<file path="config.mk">
export PLATFORM = asap7
export DESIGN_NAME = score_keeper
export DESIGN_NICKNAME = d
export VERILOG_FILES = /design/src/rtl/pong_pkg.sv /design/src/rtl/serve_timer.sv /design/src/rtl/score_keeper.sv
export SDC_FILE = /design/constraint.sdc
export NUM_CORES = 1
export LEC_CHECK = 0
export BUFFER_PORTS_ARGS = -buffer_cell BUFx2_ASAP7_75t_R
export CAP_MARGIN = 15
export CORE_ASPECT_RATIO = 0.75
export CORE_MARGIN = 2
export CORE_UTILIZATION = 51
export CORNER = TC
export DETAILED_ROUTE_END_ITERATION = 10
export GPL_ROUTABILITY_DRIVEN = 0
export MAX_ROUTING_LAYER = M5
export PLACE_DENSITY = 0.76
export SLEW_MARGIN = 20
export SYNTH_ARGS = -nofsm -noshare
export SYNTH_HDL_FRONTEND = slang
export SYNTH_SLANG_ARGS = --single-unit
</file>
<file path="constraint.sdc">
# times in ps, capacitances in fF
create_clock -name BALL_CLOCK -period 220 [get_ports BALL_CLOCK]
set_input_delay 11 -clock BALL_CLOCK [delete_from_list [all_inputs] [get_ports BALL_CLOCK]]
set_output_delay 11 -clock BALL_CLOCK [all_outputs]
set_load 2 [all_outputs]
</file>
<file path="src/rtl/pong_pkg.sv">
// pong_pkg: shared types and defaults for the pong scoring logic.
//   state_t  : score_keeper FSM states (IDLE/HOLD/PLAY/OVER)
//   PLAYER_* : encoding used on serving_player
//   exits_t  : registered ball-exit strobes
//   DEF_*    : default parameter values for score_keeper
package pong_pkg;

  typedef enum logic [1:0] {
    IDLE = 2'd0,
    HOLD = 2'd1,
    PLAY = 2'd2,
    OVER = 2'd3
  } state_t;

  localparam logic PLAYER_1 = 1'b0;
  localparam logic PLAYER_2 = 1'b1;

  localparam int DEF_WIN_SCORE   = 5;
  localparam int DEF_SCORE_W     = 4;
  localparam int DEF_HOLD_CYCLES = 64;
  localparam int DEF_HOLD_W      = 7;

  typedef struct packed {
    logic left;   // ball passed player 1's paddle
    logic right;  // ball passed player 2's paddle
  } exits_t;

endpackage

</file>
<file path="src/rtl/serve_timer.sv">
// serve_timer: loadable down-counter that times the serve delay.
//   clk_i, rst_ni : clock, asynchronous active-low reset
//   load_i        : load value_i (wins over dec_i)
//   value_i       : value to load
//   dec_i         : decrement by one, sticks at zero
//   done_o        : count is zero
module serve_timer #(
  parameter int W = 7
) (
  input  logic         clk_i,
  input  logic         rst_ni,
  input  logic         load_i,
  input  logic [W-1:0] value_i,
  input  logic         dec_i,
  output logic         done_o
);

  logic [W-1:0] count_q, count_d;

  always_comb begin
    count_d = count_q;
    if (load_i)                   count_d = value_i;
    else if (dec_i && !done_o)    count_d = count_q - 1'b1;
  end

  always_ff @(posedge clk_i or negedge rst_ni) begin
    if (!rst_ni) count_q <= '0;
    else         count_q <= count_d;
  end

  assign done_o = (count_q == '0);

endmodule

</file>
<file path="src/rtl/score_keeper.sv">
// score_keeper: keeps both players' scores, decides goals and wins, and
// parks the ball during the serve delay and after game over.
//   BALL_CLOCK, RESET_N          : clock, asynchronous active-low reset
//   new_game                     : level, (re)start a game; beats exits
//   ball_exit_left/right         : level exit strobes from the ball engine
//   goal_player_*, win_player_*  : registered one-cycle event pulses
//   score_player_*               : current scores
//   ball_hold                    : ball must stay at the serve position
//   serving_player               : 0 = player 1, 1 = player 2
// Build option: define DEUCE_EN to require a two-point lead to win, with
// scores saturating at 2**SCORE_W-1 (a point at saturation always wins).
module score_keeper
  import pong_pkg::*;
#(
  parameter int WIN_SCORE   = DEF_WIN_SCORE,
  parameter int SCORE_W     = DEF_SCORE_W,
  parameter int HOLD_CYCLES = DEF_HOLD_CYCLES,
  parameter int HOLD_W      = DEF_HOLD_W
) (
  input  logic               BALL_CLOCK,
  input  logic               RESET_N,
  input  logic               new_game,
  input  logic               ball_exit_left,
  input  logic               ball_exit_right,
  output logic               goal_player_1,
  output logic               goal_player_2,
  output logic               win_player_1,
  output logic               win_player_2,
  output logic [SCORE_W-1:0] score_player_1,
  output logic [SCORE_W-1:0] score_player_2,
  output logic               ball_hold,
  output logic               serving_player
);

  localparam logic [SCORE_W-1:0] WIN_V     = SCORE_W'(WIN_SCORE);
  localparam logic [HOLD_W-1:0]  HOLD_LOAD = HOLD_W'(HOLD_CYCLES - 1);

  state_t             state_q, state_d;
  logic [SCORE_W-1:0] s1_q, s1_d, s2_q, s2_d;
  logic               serve_q, serve_d;
  logic               g1_q, g1_d, g2_q, g2_d, w1_q, w1_d, w2_q, w2_d;
  exits_t             exit_q, exit_d;
  logic               tmr_load, tmr_dec, tmr_done;

  // Point decode works on the registered exits, giving the two-edge
  // exit-to-pulse latency. Exactly one exit must be high to count.
  logic               point, p1_scores, win;
  logic [SCORE_W-1:0] scorer, nxt;

  assign point     = (state_q == PLAY) && !new_game && (exit_q.left ^ exit_q.right);
  assign p1_scores = exit_q.right;
  assign scorer    = p1_scores ? s1_q : s2_q;

`ifdef DEUCE_EN
  logic [SCORE_W-1:0] opp;
  logic               sat;
  assign opp = p1_scores ? s2_q : s1_q;
  assign sat = (scorer == '1);
  assign nxt = sat ? scorer : scorer + 1'b1;
  // Widened compare so opp+2 cannot wrap.
  assign win = sat || ((nxt >= WIN_V) &&
               ({1'b0, nxt} >= ({1'b0, opp} + (SCORE_W+1)'(2))));
`else
  // Scores only move below WIN_SCORE, so the increment cannot wrap.
  assign nxt = scorer + 1'b1;
  assign win = (nxt == WIN_V);
`endif

  serve_timer #(.W(HOLD_W)) u_timer (
    .clk_i   (BALL_CLOCK),
    .rst_ni  (RESET_N),
    .load_i  (tmr_load),
    .value_i (HOLD_LOAD),
    .dec_i   (tmr_dec),
    .done_o  (tmr_done)
  );

  always_comb begin
    state_d      = state_q;
    s1_d         = s1_q;
    s2_d         = s2_q;
    serve_d      = serve_q;
    g1_d         = 1'b0;
    g2_d         = 1'b0;
    w1_d         = 1'b0;
    w2_d         = 1'b0;
    tmr_load     = 1'b0;
    tmr_dec      = 1'b0;
    // Only exits seen while playing (and not overridden) enter the pipe.
    exit_d.left  = (state_q == PLAY) && ball_exit_left  && !new_game;
    exit_d.right = (state_q == PLAY) && ball_exit_right && !new_game;

    if (new_game) begin
      state_d  = HOLD;
      s1_d     = '0;
      s2_d     = '0;
      serve_d  = PLAYER_1;
      tmr_load = 1'b1;
    end else begin
      case (state_q)
        HOLD: begin
          if (tmr_done) state_d = PLAY;
          else          tmr_dec = 1'b1;
        end
        PLAY: begin
          if (point) begin
            if (p1_scores) begin
              s1_d    = nxt;
              serve_d = PLAYER_2;
              w1_d    = win;
              g1_d    = !win;
            end else begin
              s2_d    = nxt;
              serve_d = PLAYER_1;
              w2_d    = win;
              g2_d    = !win;
            end
            if (win) begin
              state_d = OVER;
            end else begin
              state_d  = HOLD;
              tmr_load = 1'b1;
            end
          end
        end
        default: ;  // IDLE/OVER wait for new_game
      endcase
    end
  end

  always_ff @(posedge BALL_CLOCK or negedge RESET_N) begin
    if (!RESET_N) begin
      state_q <= IDLE;
      s1_q    <= '0;
      s2_q    <= '0;
      serve_q <= PLAYER_1;
      g1_q    <= 1'b0;
      g2_q    <= 1'b0;
      w1_q    <= 1'b0;
      w2_q    <= 1'b0;
      exit_q  <= '0;
    end else begin
      state_q <= state_d;
      s1_q    <= s1_d;
      s2_q    <= s2_d;
      serve_q <= serve_d;
      g1_q    <= g1_d;
      g2_q    <= g2_d;
      w1_q    <= w1_d;
      w2_q    <= w2_d;
      exit_q  <= exit_d;
    end
  end

  assign goal_player_1  = g1_q;
  assign goal_player_2  = g2_q;
  assign win_player_1   = w1_q;
  assign win_player_2   = w2_q;
  assign score_player_1 = s1_q;
  assign score_player_2 = s2_q;
  assign serving_player = serve_q;
  assign ball_hold      = (state_q != PLAY);

endmodule

</file>
<file path="asap7_excerpts/config.mk">
# Some lines of asap7/config.mk
# A value set with ?= is a default, which the design's own settings replace.
export DONT_USE_CELLS          = *x1p*_ASAP7* *xp*_ASAP7*
export DONT_USE_CELLS          += SDF* ICG*
export IO_PLACER_H             ?= M4
export IO_PLACER_V             ?= M5
export MIN_ROUTING_LAYER       ?= M2
export MIN_CLK_ROUTING_LAYER   ?= M4
export MAX_ROUTING_LAYER       ?= M7
</file>
<file path="asap7_excerpts/tech.lef">
# Some lines of asap7/lef/asap7_tech_1x_201209.lef
LAYER M2
  TYPE ROUTING ;
  DIRECTION HORIZONTAL ;
  WIDTH 0.018 ;
  PITCH 0.045 0.036 ;
END M2
LAYER M3
  TYPE ROUTING ;
  DIRECTION VERTICAL ;
  PITCH 0.036 ;
  WIDTH 0.018 ;
END M3
LAYER M4
  TYPE ROUTING ;
  DIRECTION HORIZONTAL ;
  PITCH 0.048 ;
  WIDTH 0.024 ;
END M4
LAYER M5
  TYPE ROUTING ;
  DIRECTION VERTICAL ;
  PITCH 0.048 ;
  WIDTH 0.024 ;
END M5
LAYER M6
  TYPE ROUTING ;
  DIRECTION HORIZONTAL ;
  PITCH 0.064 ;
  WIDTH 0.032 ;
END M6
LAYER M7
  TYPE ROUTING ;
  DIRECTION VERTICAL ;
  PITCH 0.064 ;
  WIDTH 0.032 ;
  TYPE ROUTING ;
  DIRECTION VERTICAL ;
END M7
# Some lines of asap7/lef/asap7sc7p5t_28_R_1x_220121a.lef
SITE asap7sc7p5t
  CLASS CORE ;
  SIZE 0.054 BY 0.270 ;
END asap7sc7p5t
</file>
<file path="asap7_excerpts/setRC.tcl">
# Some lines of asap7/setRC.tcl
# kohm/um and fF/um, for estimates until the routed wires are extracted.
set_layer_rc -layer M2 -resistance 4.62311E-02 -capacitance 1.84542E-01
set_layer_rc -layer M3 -resistance 3.63251E-02 -capacitance 1.53955E-01
set_layer_rc -layer M4 -resistance 2.03083E-02 -capacitance 1.89434E-01
set_layer_rc -layer M5 -resistance 1.93005E-02 -capacitance 1.71593E-01
set_layer_rc -layer M6 -resistance 1.18619E-02 -capacitance 1.76146E-01
set_layer_rc -layer M7 -resistance 1.25311E-02 -capacitance 1.47030E-01
set_wire_rc -signal -resistance 3.23151E-02 -capacitance 1.73323E-01
set_wire_rc -clock -resistance 5.13971E-02 -capacitance 1.44549E-01
</file>
<file path="asap7_excerpts/cells.lib">
/* An excerpt, not the whole library; the values are those that the flow read. It holds, for a
   selection of cell families, the type with the most instances after synthesis of run 1. Some cells
   of the worst setup path after synthesis of run 1 are included. Some of that path's arcs have
   their delay table, in full. Where several tables fit an arc's edges, the slowest sets its delay;
   tables that set no delay on this path are left out. Units and nominal conditions, the same in
   each file, are given once. Other cells, attributes and tables are omitted. */
/* asap7/lib/NLDM/asap7sc7p5t_AO_RVT_TT_nldm_211120.lib.gz */
library (asap7sc7p5t_AO_RVT_TT_nldm_211120) {
  delay_model : table_lookup;
  capacitive_load_unit (1,ff);
  leakage_power_unit : "1pW";
  time_unit : "1ps";
  voltage_unit : "1V";
  nom_temperature : 25;
  nom_voltage : 0.7;
  operating_conditions (PVT_0P7V_25C) {
    process : 1;
    temperature : 25;
    voltage : 0.7;
  }
  lu_table_template (delay_template_7x7_x1) {
    variable_1 : input_net_transition;
    variable_2 : total_output_net_capacitance;
  }
  cell (AO21x2_ASAP7_75t_R) {
    area : 0.10206;
    pin (Y) {
      direction : output;
      function : "(A1 * A2) + (B)";
      timing () {
        related_pin : "B";
        timing_sense : positive_unate;
        timing_type : combinational;
        when : "(!A1 * A2)";
        cell_fall (delay_template_7x7_x1) {
          index_1 ("5, 10, 20, 40, 80, 160, 320");
          index_2 ("1.44, 2.88, 5.76, 11.52, 23.04, 46.08, 92.16");
          values ( \
            "25.3696, 28.8538, 34.6081, 44.69, 63.7281, 101.22, 175.987", \
            "26.6295, 30.1124, 35.8648, 45.9498, 64.9904, 102.484, 177.252", \
            "29.1894, 32.6963, 38.4512, 48.5355, 67.5817, 105.079, 179.854", \
            "34.1224, 37.5864, 43.2999, 53.4148, 72.4574, 109.941, 184.702", \
            "41.351, 45.0152, 50.9748, 61.3728, 80.532, 118.021, 192.775", \
            "52.1815, 56.1485, 62.4255, 72.9773, 92.2579, 129.884, 204.626", \
            "67.6085, 72.0037, 78.7969, 89.6165, 109.178, 146.751, 221.601" \
          );
        }
      }
    }
    pin (A1) {
      direction : input;
      capacitance : 0.556339;
      rise_capacitance : 0.556339;
      fall_capacitance : 0.548766;
    }
    pin (A2) {
      direction : input;
      capacitance : 0.5718;
      rise_capacitance : 0.5718;
      fall_capacitance : 0.571398;
    }
    pin (B) {
      direction : input;
      capacitance : 0.572446;
      rise_capacitance : 0.565206;
      fall_capacitance : 0.572446;
    }
  }
}
/* asap7/lib/NLDM/asap7sc7p5t_INVBUF_RVT_TT_nldm_220122.lib.gz */
library (asap7sc7p5t_INVBUF_RVT_TT_nldm_211120) {
  lu_table_template (delay_template_7x7_x1) {
    variable_1 : input_net_transition;
    variable_2 : total_output_net_capacitance;
  }
  cell (BUFx6f_ASAP7_75t_R) {
    area : 0.1458;
    pin (Y) {
      direction : output;
      function : "A";
      timing () {
        related_pin : "A";
        timing_sense : positive_unate;
        timing_type : combinational;
        cell_rise (delay_template_7x7_x1) {
          index_1 ("5, 10, 20, 40, 80, 160, 320");
          index_2 ("2.88, 5.76, 11.52, 23.04, 46.08, 92.16, 184.32");
          values ( \
            "14.6889, 17.1104, 21.3629, 29.3102, 44.8283, 75.684, 137.297", \
            "16.4199, 18.8364, 23.095, 31.0416, 46.5694, 77.4367, 139.047", \
            "19.7255, 22.1322, 26.3731, 34.3126, 49.7557, 80.5637, 142.182", \
            "24.7103, 27.1907, 31.4782, 39.4574, 54.9336, 85.8037, 147.427", \
            "31.5073, 34.1041, 38.4662, 46.4557, 61.9693, 92.7839, 154.335", \
            "40.4254, 43.3018, 47.886, 55.9021, 71.342, 102.21, 164.215", \
            "51.7087, 55.0676, 60.1395, 68.4044, 83.7605, 114.497, 176.085" \
          );
        }
      }
    }
    pin (A) {
      direction : input;
      capacitance : 1.20287;
      rise_capacitance : 1.20169;
      fall_capacitance : 1.20287;
    }
  }
  cell (INVx1_ASAP7_75t_R) {
    area : 0.04374;
    leakage_power () {
      value : 51.1588;
    }
    pin (Y) {
      direction : output;
      function : "!A";
    }
    pin (A) {
      direction : input;
      capacitance : 0.619928;
      rise_capacitance : 0.619928;
      fall_capacitance : 0.619647;
    }
  }
}
/* asap7/lib/NLDM/asap7sc7p5t_SEQ_RVT_TT_nldm_220123.lib */
library (asap7sc7p5t_SEQ_RVT_TT_nldm_220123) {
  cell (DFFASRHQNx1_ASAP7_75t_R) {
    area : 0.37908;
    leakage_power () {
      value : 288.555;
    }
    pin (QN) {
      direction : output;
      function : "IQN";
    }
    pin (CLK) {
      direction : input;
      capacitance : 0.462899;
      rise_capacitance : 0.462899;
      fall_capacitance : 0.461096;
    }
    pin (D) {
      direction : input;
      capacitance : 0.561679;
      rise_capacitance : 0.561679;
      fall_capacitance : 0.558755;
    }
    pin (RESETN) {
      direction : input;
      capacitance : 0.73979;
      rise_capacitance : 0.73979;
      fall_capacitance : 0.737324;
    }
    pin (SETN) {
      direction : input;
      capacitance : 1.07945;
      rise_capacitance : 1.07724;
      fall_capacitance : 1.07945;
    }
    ff (IQN,IQNN) {
      clear : "!SETN";
      clocked_on : "CLK";
      next_state : "!D";
      preset : "!RESETN";
    }
  }
}
/* asap7/lib/NLDM/asap7sc7p5t_SIMPLE_RVT_TT_nldm_211120.lib.gz */
library (asap7sc7p5t_SIMPLE_RVT_TT_nldm_211120) {
  lu_table_template (delay_template_7x7_x1) {
    variable_1 : input_net_transition;
    variable_2 : total_output_net_capacitance;
  }
  cell (AND2x2_ASAP7_75t_R) {
    area : 0.08748;
    leakage_power () {
      value : 149.786;
    }
    pin (Y) {
      direction : output;
      function : "(A * B)";
      timing () {
        related_pin : "B";
        timing_sense : positive_unate;
        timing_type : combinational;
        cell_fall (delay_template_7x7_x1) {
          index_1 ("5, 10, 20, 40, 80, 160, 320");
          index_2 ("1.44, 2.88, 5.76, 11.52, 23.04, 46.08, 92.16");
          values ( \
            "19.0076, 22.1021, 27.4, 37.0981, 55.9564, 93.4625, 168.359", \
            "20.6979, 23.8095, 29.1045, 38.8141, 57.6798, 95.1968, 170.106", \
            "24.3725, 27.4639, 32.7735, 42.4365, 61.305, 98.8263, 173.737", \
            "30.8326, 34.0313, 39.3245, 49.0644, 67.8802, 105.382, 180.273", \
            "39.9316, 43.3393, 48.9381, 58.8166, 77.7734, 115.191, 190.062", \
            "52.7046, 56.5145, 62.5248, 72.6568, 91.5942, 129.17, 203.843", \
            "70.514, 74.9035, 81.5415, 92.181, 111.274, 148.692, 223.792" \
          );
        }
      }
    }
    pin (A) {
      direction : input;
      capacitance : 0.483326;
      rise_capacitance : 0.483326;
      fall_capacitance : 0.470103;
    }
    pin (B) {
      direction : input;
      capacitance : 0.526322;
      rise_capacitance : 0.526025;
      fall_capacitance : 0.526322;
    }
  }
  cell (OR3x1_ASAP7_75t_R) {
    area : 0.08748;
    leakage_power () {
      value : 98.7865;
    }
    pin (Y) {
      direction : output;
      function : "(A) + (B) + (C)";
    }
    pin (A) {
      direction : input;
      capacitance : 0.591509;
      rise_capacitance : 0.591509;
      fall_capacitance : 0.589412;
    }
    pin (B) {
      direction : input;
      capacitance : 0.553062;
      rise_capacitance : 0.541743;
      fall_capacitance : 0.553062;
    }
    pin (C) {
      direction : input;
      capacitance : 0.553348;
      rise_capacitance : 0.540973;
      fall_capacitance : 0.553348;
    }
  }
}
</file>
# ---- Cells and area after synthesis of run 1, for the excerpt's cell types
# cell n total_area_um2
set synth_cells_by_type {}
lappend synth_cells_by_type {DFFASRHQNx1 24 9.098}
lappend synth_cells_by_type {INVx1 22 0.962}
lappend synth_cells_by_type {AND2x2 8 0.700}
lappend synth_cells_by_type {OR3x1 8 0.700}
lappend synth_cells_by_type {AO21x2 3 0.306}
lappend synth_cells_by_type {BUFx6f 2 0.292}
lappend synth_cells_by_type {{types not in the excerpt (20)} 58 6.503}
lappend synth_cells_by_type {total 125 18.560}

# ---- Cell delays on the worst setup path before layout of run 1
# Ideal clock, no wire load.
dict set report synth_launch {
  kind {register to register}
  launch_clock_arrival_ps 0.0
}
# cell pins edges input_transition_ps output_load_fF arc_delay_ps t_out_ps
set synth_path_arcs {}
lappend synth_path_arcs {DFFASRHQNx1 {CLK -> QN} {rise -> fall} 0.0 1.20 54.5 54.5}
lappend synth_path_arcs {BUFx6f {A -> Y} {fall -> fall} 25.6 7.04 26.0 80.5}
lappend synth_path_arcs {AND2x2 {B -> Y} {fall -> fall} 13.1 0.57 20.0 100.5}
lappend synth_path_arcs {AO21x2 {B -> Y} {fall -> fall} 7.9 3.24 30.3 130.8}
lappend synth_path_arcs {NAND3x2 {C -> Y} {fall -> rise} 17.5 3.20 22.7 153.5}
lappend synth_path_arcs {OA21x2 {A2 -> Y} {rise -> rise} 28.1 1.20 26.6 180.1}
lappend synth_path_arcs {BUFx6f {A -> Y} {rise -> rise} 11.8 5.34 19.1 199.2}
lappend synth_path_arcs {AO221x2 {C -> Y} {rise -> rise} 12.2 0.56 21.0 220.2}
dict set report synth_path_end {
  arrival_ps 220.2
  t_required_ps 199.2
  setup_slack_ps -21.1
}

==> results.toml, run 1 <==
[run_status]
status = "finished, violations left"
violations = "negative setup slack"

[routing]
wl_m4_um = 36
wl_um = 388
wl_m2_um = 143
drt-vias-per-instance = 5.847
first_iter_violations = 12
avgRoutedWirePerCell_um = 1.603
first_pass_iters = 3
wl_m3_um = 196
drc = 0
ant_nets = 0
vias = 1415

[die]
die_width_um = 10.97
start_util_pct = 55.25
core_area_um2 = 33.59
ioPinCount = 19
die_y_um = 9.224
num_rows = 18
die-area_um2 = 101.1

[power_and_ir_drop]
peakVddDrop_v = 0.003152
p_leak_nw = 22.65
power_mw = 0.1877
p_per_area_mw_per_mm2 = 7302

[sta]
fmax_mhz = 4067
finalCriticalPeriod_ps = 245.9
skew_ps = 6.179
grt_setup_unrepaired = "yes"
setup-tns-final_ps = -339.9
tightestPinTransition_ps = 103.2
maxSlewViolCount = 0
relSlewSlack_pct = 67.75
hold_viol = 0
timing.final.ws_setup_ps = -25.86
fin_crit_sh_pct = 111.8
finalSetupViolCount = 17

[worst_setup_path]
worstPathMaxFanout = 7
crit_required_ps = 255
cp.arrival_ps = 281
critPathLaunchType = "flip-flop"
critical_path_class = "reg -> reg"
end_kind = "flip-flop"

[clock_tree]
insertion_delay_ps = 50
cts_root_buf = "BUFx2"
clk_path_buf_depth = 2
cts_buffers = 3
cts_sinks = 24
clk_pin_slew_ps = 42
cts_tree = "built"
htreeDepth = 1

[cells_and_area]
syn_to_final_growth_pct = 38.49
drive_gt1_share_pct = 45.63
nFillCells = 174
fin_area_um2 = 25.70
antenna_cells = 0
nets = 212

[place]
dpl_cell_area_um2 = 24.23
dp_hpwl_um = 291.1
port_buffers = 18

[yosys]
ys_ff_latch = 24
synthCells = 125
syn-cell-area_um2 = 18.56
synth_area_per_cell_um2 = 0.1485
synth.distinct_cells = 26
synthesis.yosys.warnings = 1
ys_seq_area_share_pct = 49.02

[flow_run]
max-cap-violations = 0

[global_routing]
grt_pass1_vias = 1341
grt_usage_pct = 6.159
grt_max_degree = 25
grt-ovfl-total = 0
grt_first_pass_wirelength_um = 628

[worst_hold_path]
min_path_type = "in -> reg"
[worst paths after layout]
kind	cells past startpoint	startpoint	slack [ps]	to
hold / removal	4	new_game	5	serving_player$_DFFE_PN0P_
hold reg to reg	1	serving_player$_DFFE_PN0P_	56	serving_player$_DFFE_PN0P_
setup reg to reg	6	p1_scores$_DFF_PN0_	-26	u_timer.count_q[3]$_DFFE_PN0P_
max in group asynchronous	4	RESET_N	174	score_player_1[1]$_DFFE_PN0P_
setup / recovery	6	p1_scores$_DFF_PN0_	-26	u_timer.count_q[3]$_DFFE_PN0P_
min in group asynchronous	4	RESET_N	13	score_player_1[2]$_DFFE_PN0P_
[routing by layer]
layer	vias up	share of wire (%)	GRT usage, %
M1	544	-	-
M2	772	37	9.583
M3	85	51	10.19
M4	14	9.3	1.843
M5	0	3.1	1.175
M6	0	0	-
M7	-	0	-
[stage by stage]
| step | worst slack [ps] | util (%) | cells | hold WS (ps) |
|---|---|---|---|---|
| after global placement | -15.59 | 72.14 | 226 | 30.25 |
| after CTS | -22.96 | 76.30 | 242 | 3.509 |
| after floorplan | -18.95 | - | 148 | -10.16 |
| after global routing | -27.99 | 76.52 | 242 | 3.475 |
| final | -25.86 | 76.52 | 242 | 5.461 |
| after detailed placement | -23.98 | 72.14 | 226 | 30.21 |
[cells by family after synthesis]
kind of cell              Yosys count  synth area share [%]
DFF                                24                 49.02
and+or+nand+nor                    47                 24.35
buffers and inverters              26                 7.463
xor gates and xnor gates            7                 6.049
other                               1                0.2357
AOI/OAI and AO/OA                  20                 12.88
[sequential cells by signal, indices dropped and copies added (netlist names)]
signal           cells
state_q              2
score_player_2       4
p1_scores            1
win_player_1         1
goal_player_2        1
serving_player       1
score_player_1       4
exit_q               1
win_player_2         1
goal_player_1        1
u_timer.count_q      7
[critical path: stages, from the launching register on]
cell	delay (ps)
DFFASRHQNx1	73
BUFx6f	28
AND2x4	19
AO21x2	30
NAND3x2	20
OA21x2	34
AO221x2	27
[final cells by class]
type / count / area (um2) / share of cell area, %
Clock buffer: 3 / 0.2187 / 0.8508
Clock inverter: 1 / 0.07290 / 0.2836
Inverter: 23 / 1.035 / 4.027
Multi-Input combinational cell: 74 / 8.281 / 32.22
Sequential cell: 24 / 9.098 / 35.39
Tap cell: 36 / 1.050 / 4.084
Tie cell: 24 / 1.050 / 4.084
Timing Repair Buffer: 57 / 4.899 / 19.06
[power breakdown]
part | internal (mW) | total (mW) | switching, mW
clock network | 0.0161 | 0.0553 | 0.0392
registers | 0.0874 | 0.0895 | 0.00203
logic | 0.0205 | 0.0429 | 0.0225
total | 0.124 | 0.188 | 0.0637
[layout by cell type, fill, tap and decap left out, types with 2 or more instances in the layout]
cell and instances:
AND4x1 4, OR4x1 2, AO21x2 3, OAI22x1 2, AO221x2 2, XNOR2x2 7
OR3x1 8, OR2x2 5, NOR2x1 3, OAI21x1 4, TIEHIx1 24, AND2x2 7
NAND2x1 5, BUFx6f 5, AO21x1 3, INVx1 21, DFFASRHQNx1 24, AND3x1 6
AND4x2 2, INVx2 2, AOI21x1 4, BUFx3 26, BUFx2 29
[Yosys cell counts]
cell type,number,share of area [%]
OR2x2,5,2.4
INVx2,1,0.31
OAI21x1,4,2.5
NOR3x1,1,0.86
TIEHIx1,1,0.24
OR4x1,2,1.1
AO221x2,2,1.7
AND4x2,1,0.63
AO21x1,3,1.4
AO21x2,3,1.6
NAND3x2,1,1.6
INVx1,22,5.2
NAND2x1,6,2.8
DFFASRHQNx1,24,49
BUFx2,1,0.39
AOI211x1,1,0.94
BUFx6f,2,1.6
AND2x2,8,3.8
AND3x1,7,3.3
OAI22x1,2,1.6
OA21x2,1,0.55
AND4x1,5,2.7
AOI21x1,4,2.5
XNOR2x2,7,6.0
NOR2x1,3,1.4
OR3x1,8,3.8
[timing repair]
item | CTS | global route
hold endpoints to repair | 29 | 0
setup buffers | 4 | 0
pin swaps | 7 | 4
resized for setup | 0 | 2
endpoints found under the setup margin | 18 | 19
hold buffers | 8 | 0
Note: power is estimated with default switching activity, not from simulation.
==> run 2, diff against run 1 <==
--- a/config.mk
+++ b/config.mk
@@ -5,12 +5,13 @@
 export SDC_FILE = /design/constraint.sdc
 export NUM_CORES = 1
 export LEC_CHECK = 0
-export BUFFER_PORTS_ARGS = -buffer_cell BUFx2_ASAP7_75t_R
-export CAP_MARGIN = 15
+export BUFFER_PORTS_ARGS = -buffer_cell BUFx4_ASAP7_75t_R
+export CAP_MARGIN = 10
 export CORE_ASPECT_RATIO = 0.75
 export CORE_MARGIN = 2
 export CORE_UTILIZATION = 51
 export CORNER = TC
+export CTS_CLUSTER_DIAMETER = 40
 export DETAILED_ROUTE_END_ITERATION = 10
 export GPL_ROUTABILITY_DRIVEN = 0
 export MAX_ROUTING_LAYER = M5
==> results.toml, run 2 (same netlist as run 1, synthesis figures left out) <==
[power_and_ir_drop]
power_mw = 0.1912
p_per_area_mw_per_mm2 = 7332
p_leak_nw = 23.94
peakVddDrop_v = 0.002610

[sta]
tightestPinTransition_ps = 106.2
fin_crit_sh_pct = 111.0
finalCriticalPeriod_ps = 244.2
timing.hold.ws_ps = 2.310
grt_setup_unrepaired = "yes"
relSlewSlack_pct = 66.81
fmax_mhz = 4096
hold_viol = 0
timing.final.ws_setup_ps = -24.16
skew_ps = 4.632
finalSetupViolCount = 17
setup-tns-final_ps = -297.0
maxSlewViolCount = 0

[worst_setup_path]
slowest_stage = "DFFASRHQNx1"
critical_path_class = "reg -> reg"
cp.arrival_ps = 279
slowest_delay_ps = 73
crit_required_ps = 255
path_cells = "BUFx6f -> AND3x1 -> AO21x2 -> NAND3x2 -> OA21x2 -> AO221x2"
critPathLaunchType = "flip-flop"
worstPathMaxFanout = 7
end_kind = "flip-flop"

[routing]
first_iter_violations = 17
first_pass_iters = 3
drt-vias-per-instance = 5.730
vias = 1381
ant_nets = 0
avgRoutedWirePerCell_um = 1.519
wl_um = 366
drc = 0

[cells_and_area]
final_cells = 241
top_register = "u_timer.count_q"
syn_to_final_growth_pct = 40.46
final_core_util_pct = 77.60
fin_area_um2 = 26.07
drive_gt1_share_pct = 44.88
final_common_cell = "BUFx3"
nFillCells = 157
nets = 211
antenna_cells = 0
final_cell_mix = "25 x BUFx3, 24 x DFFASRHQNx1, 24 x TIEHIx1, 21 x INVx1, 18 x BUFx4"
largest_reg_flops = 7

[clock_tree]
clk_pin_slew_ps = 42
cts_root_buf = "BUFx2"
insertion_delay_ps = 50
cts_sinks = 24
clk_path_buf_depth = 2
cts_tree = "built"
htreeDepth = 1
cts_buffers = 3

[die]
num_rows = 18
core_area_um2 = 33.59
start_util_pct = 55.25
die-area_um2 = 101.1
die_y_um = 9.224
ioPinCount = 19
die_width_um = 10.97

[place]
port_buffers = 18
dpl_cell_area_um2 = 24.49
dp_hpwl_um = 285.8
placed_cells = 223
place_ws_ps = -24.55

[worst_hold_path]
min_path_type = "in -> async"

[global_routing]
grt_max_degree = 25
grt_pass1_vias = 1319
grt-ovfl-total = 0
grt_first_pass_wirelength_um = 616
grt_usage_pct = 5.965

[flow_run]
max-cap-violations = 0

[run_status]
status = "finished, violations left"
violations = "negative setup slack"
==> run 2: report_power, final <==
group          internal, mW  leakage, nW  switching, mW
Combinational        0.0228         19.8         0.0224
Sequential           0.0874         3.86        0.00195
Clock                0.0162        0.281         0.0404
Total                 0.126         23.9         0.0648
==> run 2: area by class of cell <==
cell class              count  area [um2]  area share, %
repair buffers             56       5.336          20.47
tie cells                  24       1.050          4.027
well taps                  36       1.050          4.027
flip-flops and latches     24       9.098          34.90
inverters                  23       1.035          3.971
clock inverters             1     0.07290         0.2796
clock buffers               3      0.2187         0.8389
multi-input cells          74       8.209          31.49
==> run 2: critical path: cells and delay by family, from the launching register on <==
family	cells	cell delay, ps
AND/OR/NAND/NOR	2	37
flip-flops	1	73
buffers and inverters	1	27
AO/OA/AOI/OAI	3	91
==> run 2: timing repair <==
| item | in CTS | in global routing |
|---|---|---|
| pin swaps | 8 | 11 |
| resized for setup | 1 | 0 |
| endpoints found under the hold margin | 33 | 0 |
| setup buffers | 3 | 3 |
| setup endpoints to repair | 18 | 18 |
| hold buffers | 8 | 0 |
==> run 2: final timing paths <==
check,end,slack [ps],from,depth (start not counted)
setup / recovery,u_timer.count_q[4]$_DFFE_PN0P_,-24,p1_scores$_DFF_PN0_,6
hold / removal,score_player_1[2]$_DFFE_PN0P_,2,RESET_N,3
setup reg to reg,u_timer.count_q[4]$_DFFE_PN0P_,-24,p1_scores$_DFF_PN0_,6
hold reg to reg,score_player_2[2]$_DFFE_PN0P_,55,score_player_2[2]$_DFFE_PN0P_,1
max in group asynchronous,score_player_2[1]$_DFFE_PN0P_,185,RESET_N,3
min in group BALL_CLOCK,win_player_1$_DFF_PN0_,6,new_game,4
==> run 2: routing by layer <==
layer  wire, um  track usage, %
M3          182           9.377
M2          147           10.19
M5           10          0.8509
M4           26           1.686
M7            0               -
M6            0               -
==> run 3, diff against run 2 <==
--- a/config.mk
+++ b/config.mk
@@ -5,9 +5,8 @@
 export SDC_FILE = /design/constraint.sdc
 export NUM_CORES = 1
 export LEC_CHECK = 0
-export BUFFER_PORTS_ARGS = -buffer_cell BUFx4_ASAP7_75t_R
+export BUFFER_PORTS_ARGS = -buffer_cell BUFx2_ASAP7_75t_R
 export CAP_MARGIN = 10
-export CORE_ASPECT_RATIO = 0.75
 export CORE_MARGIN = 2
 export CORE_UTILIZATION = 51
 export CORNER = TC
==> results.toml, run 3 (same netlist as run 1, synthesis figures left out) <==
[run_status]
status = "finished, violations left"
violations = "negative setup slack"

[power_and_ir_drop]
intPower_mw = 0.1227
seqPwrFrac_pct = 48.3
power_frac_clock_pct = 30.0
swShare_pct = 34.16
peakVddDrop_v = 0.003414
power_mw = 0.1864
p_per_area_mw_per_mm2 = 7356
combPwrFrac_pct = 21.6
p_leak_nw = 21.61
switchingPower_mw = 0.06367

[global_routing]
grt_first_pass_wirelength_um = 573
grt_max_degree = 25
grt_pass1_vias = 1280
grt-ovfl-total = 0
grt_usage_pct = 5.645

[worst_setup_path]
slowest_delay_ps = 67
critical_path_class = "reg -> reg"
critPathLaunchType = "flip-flop"
worstPathMaxFanout = 9
path_delay_family = "compound AO/OA/AOI/OAI gates"
path_cells = "BUFx6f -> AND3x1 -> AO21x2 -> NAND3x2 -> OA21x2 -> AO221x2"
slowest_stage = "DFFASRHQNx1"
end_kind = "flip-flop"
cp.arrival_ps = 276
r2r_cells = 6
crit_required_ps = 254
path_buf_inv = 1
cp.depth = 6

[sta]
finalCriticalPeriod_ps = 242.3
fin_crit_sh_pct = 110.1
tightestPinTransition_ps = 104.1
maxSlewViolCount = 0
hold_viol = 0
timing.final.ws_setup_ps = -22.27
skew_ps = 4.617
finalSetupViolCount = 18
fmax_mhz = 4128
relSlewSlack_pct = 67.46
grt_setup_unrepaired = "yes"

[cells_and_area]
final_common_cell = "BUFx2"
top_register = "u_timer.count_q"
final_cell_mix = "29 x BUFx2, 24 x DFFASRHQNx1, 24 x TIEHIx1, 24 x BUFx3, 21 x INVx1"
largest_reg_flops = 7
nets = 208
syn_to_final_growth_pct = 36.53
drive_gt1_share_pct = 44.06
final_cells = 244
antenna_cells = 0

[die]
core_area_um2 = 33.68
die_width_um = 10.03
die_y_um = 10.03
ioPinCount = 19
start_util_pct = 55.11
num_rows = 21
die-area_um2 = 100.6

[place]
port_buffers = 18
placed_cells = 228
dp_hpwl_um = 272.3

[clock_tree]
cts_tree = "built"
cts_root_buf = "BUFx2"
insertion_delay_ps = 49
cts_sinks = 24
clk_path_buf_depth = 2
cts_buffers = 3
htreeDepth = 1
clk_pin_slew_ps = 42

[routing]
avgRoutedWirePerCell_um = 1.418
ant_nets = 0
wl_m4_um = 35
first_iter_violations = 17
vias = 1360
wl_m3_um = 176
wl_um = 346
drc = 0
wl_m2_um = 128
highest_layer = "M5"
drt-vias-per-instance = 5.574
first_pass_iters = 3

[worst_hold_path]
hold_depth = 4
min_path_type = "in -> reg"

[flow_run]
max-cap-violations = 0
==> run 3: power by group through the flow <==
stage	Combinational, mW	Clock, mW	Sequential, mW
finish	0.0403	0.0560	0.0901
global route	0.0422	0.0609	0.0904
CTS	0.0394	0.0573	0.0901
detailed placement	0.0354	0	0.0936
global placement	0.0349	0	0.0935
floorplan	0.0231	0	0.0944
==> run 3: layout make-up <==
cell class	count	area [um2]
sequential	24	9.098
fill	183	8.340
multi-input combinational	74	8.209
timing repair buffer	53	4.432
tap	42	1.225
tie	24	1.050
inverter	23	1.035
clock buffer	3	0.2187
clock inverter	1	0.07290
==> run 3: worst min-delay path, cell delays in order <==
cell,delay (ps)
BUFx2,13
BUFx2,17
BUFx3,25
OAI22x1,11
==> run 3: metrics by stage <==
step	area, um2	utilization, %	setup TNS [ps]	worst slack, ps	hold WS, ps
after floorplan	19.76	-	-141.9	-18.95	-10.16
after global placement	24.06	71.43	-111.3	-16.23	30.14
after detailed placement	24.06	71.43	-151.9	-20.63	30.60
after CTS	25.25	74.98	-229.8	-22.12	4.826
after global routing	25.34	75.24	-324.2	-27.75	3.607
final	25.34	75.24	-229.7	-22.27	5.640
==> run 3: worst paths after layout <==
path | startpoint | endpoint | slack [ps]
setup / recovery | p1_scores$_DFF_PN0_ | u_timer.count_q[4]$_DFFE_PN0P_ | -22
hold / removal | new_game | serving_player$_DFFE_PN0P_ | 6
setup reg to reg | p1_scores$_DFF_PN0_ | u_timer.count_q[4]$_DFFE_PN0P_ | -22
hold reg to reg | serving_player$_DFFE_PN0P_ | serving_player$_DFFE_PN0P_ | 54
max in group asynchronous | RESET_N | score_player_2[1]$_DFFE_PN0P_ | 176
min in group asynchronous | RESET_N | score_player_1[2]$_DFFE_PN0P_ | 13
==> run 3: repair_timing <==
item,in CTS,in global routing
endpoints found under the hold margin,29,0
endpoints found under the setup margin,18,18
resized for setup,0,0
setup buffers,3,1
hold buffers,8,0
pin swaps,1,1
gates cloned,0,0
==> run 3: layer usage <==
metal  global-route usage, %  vias up
M3                     9.310       65
M5                    0.6247        0
M4                     1.822        7
M2                     9.101      752
M1                         -      536
M7                         -        -
M6                         -        0
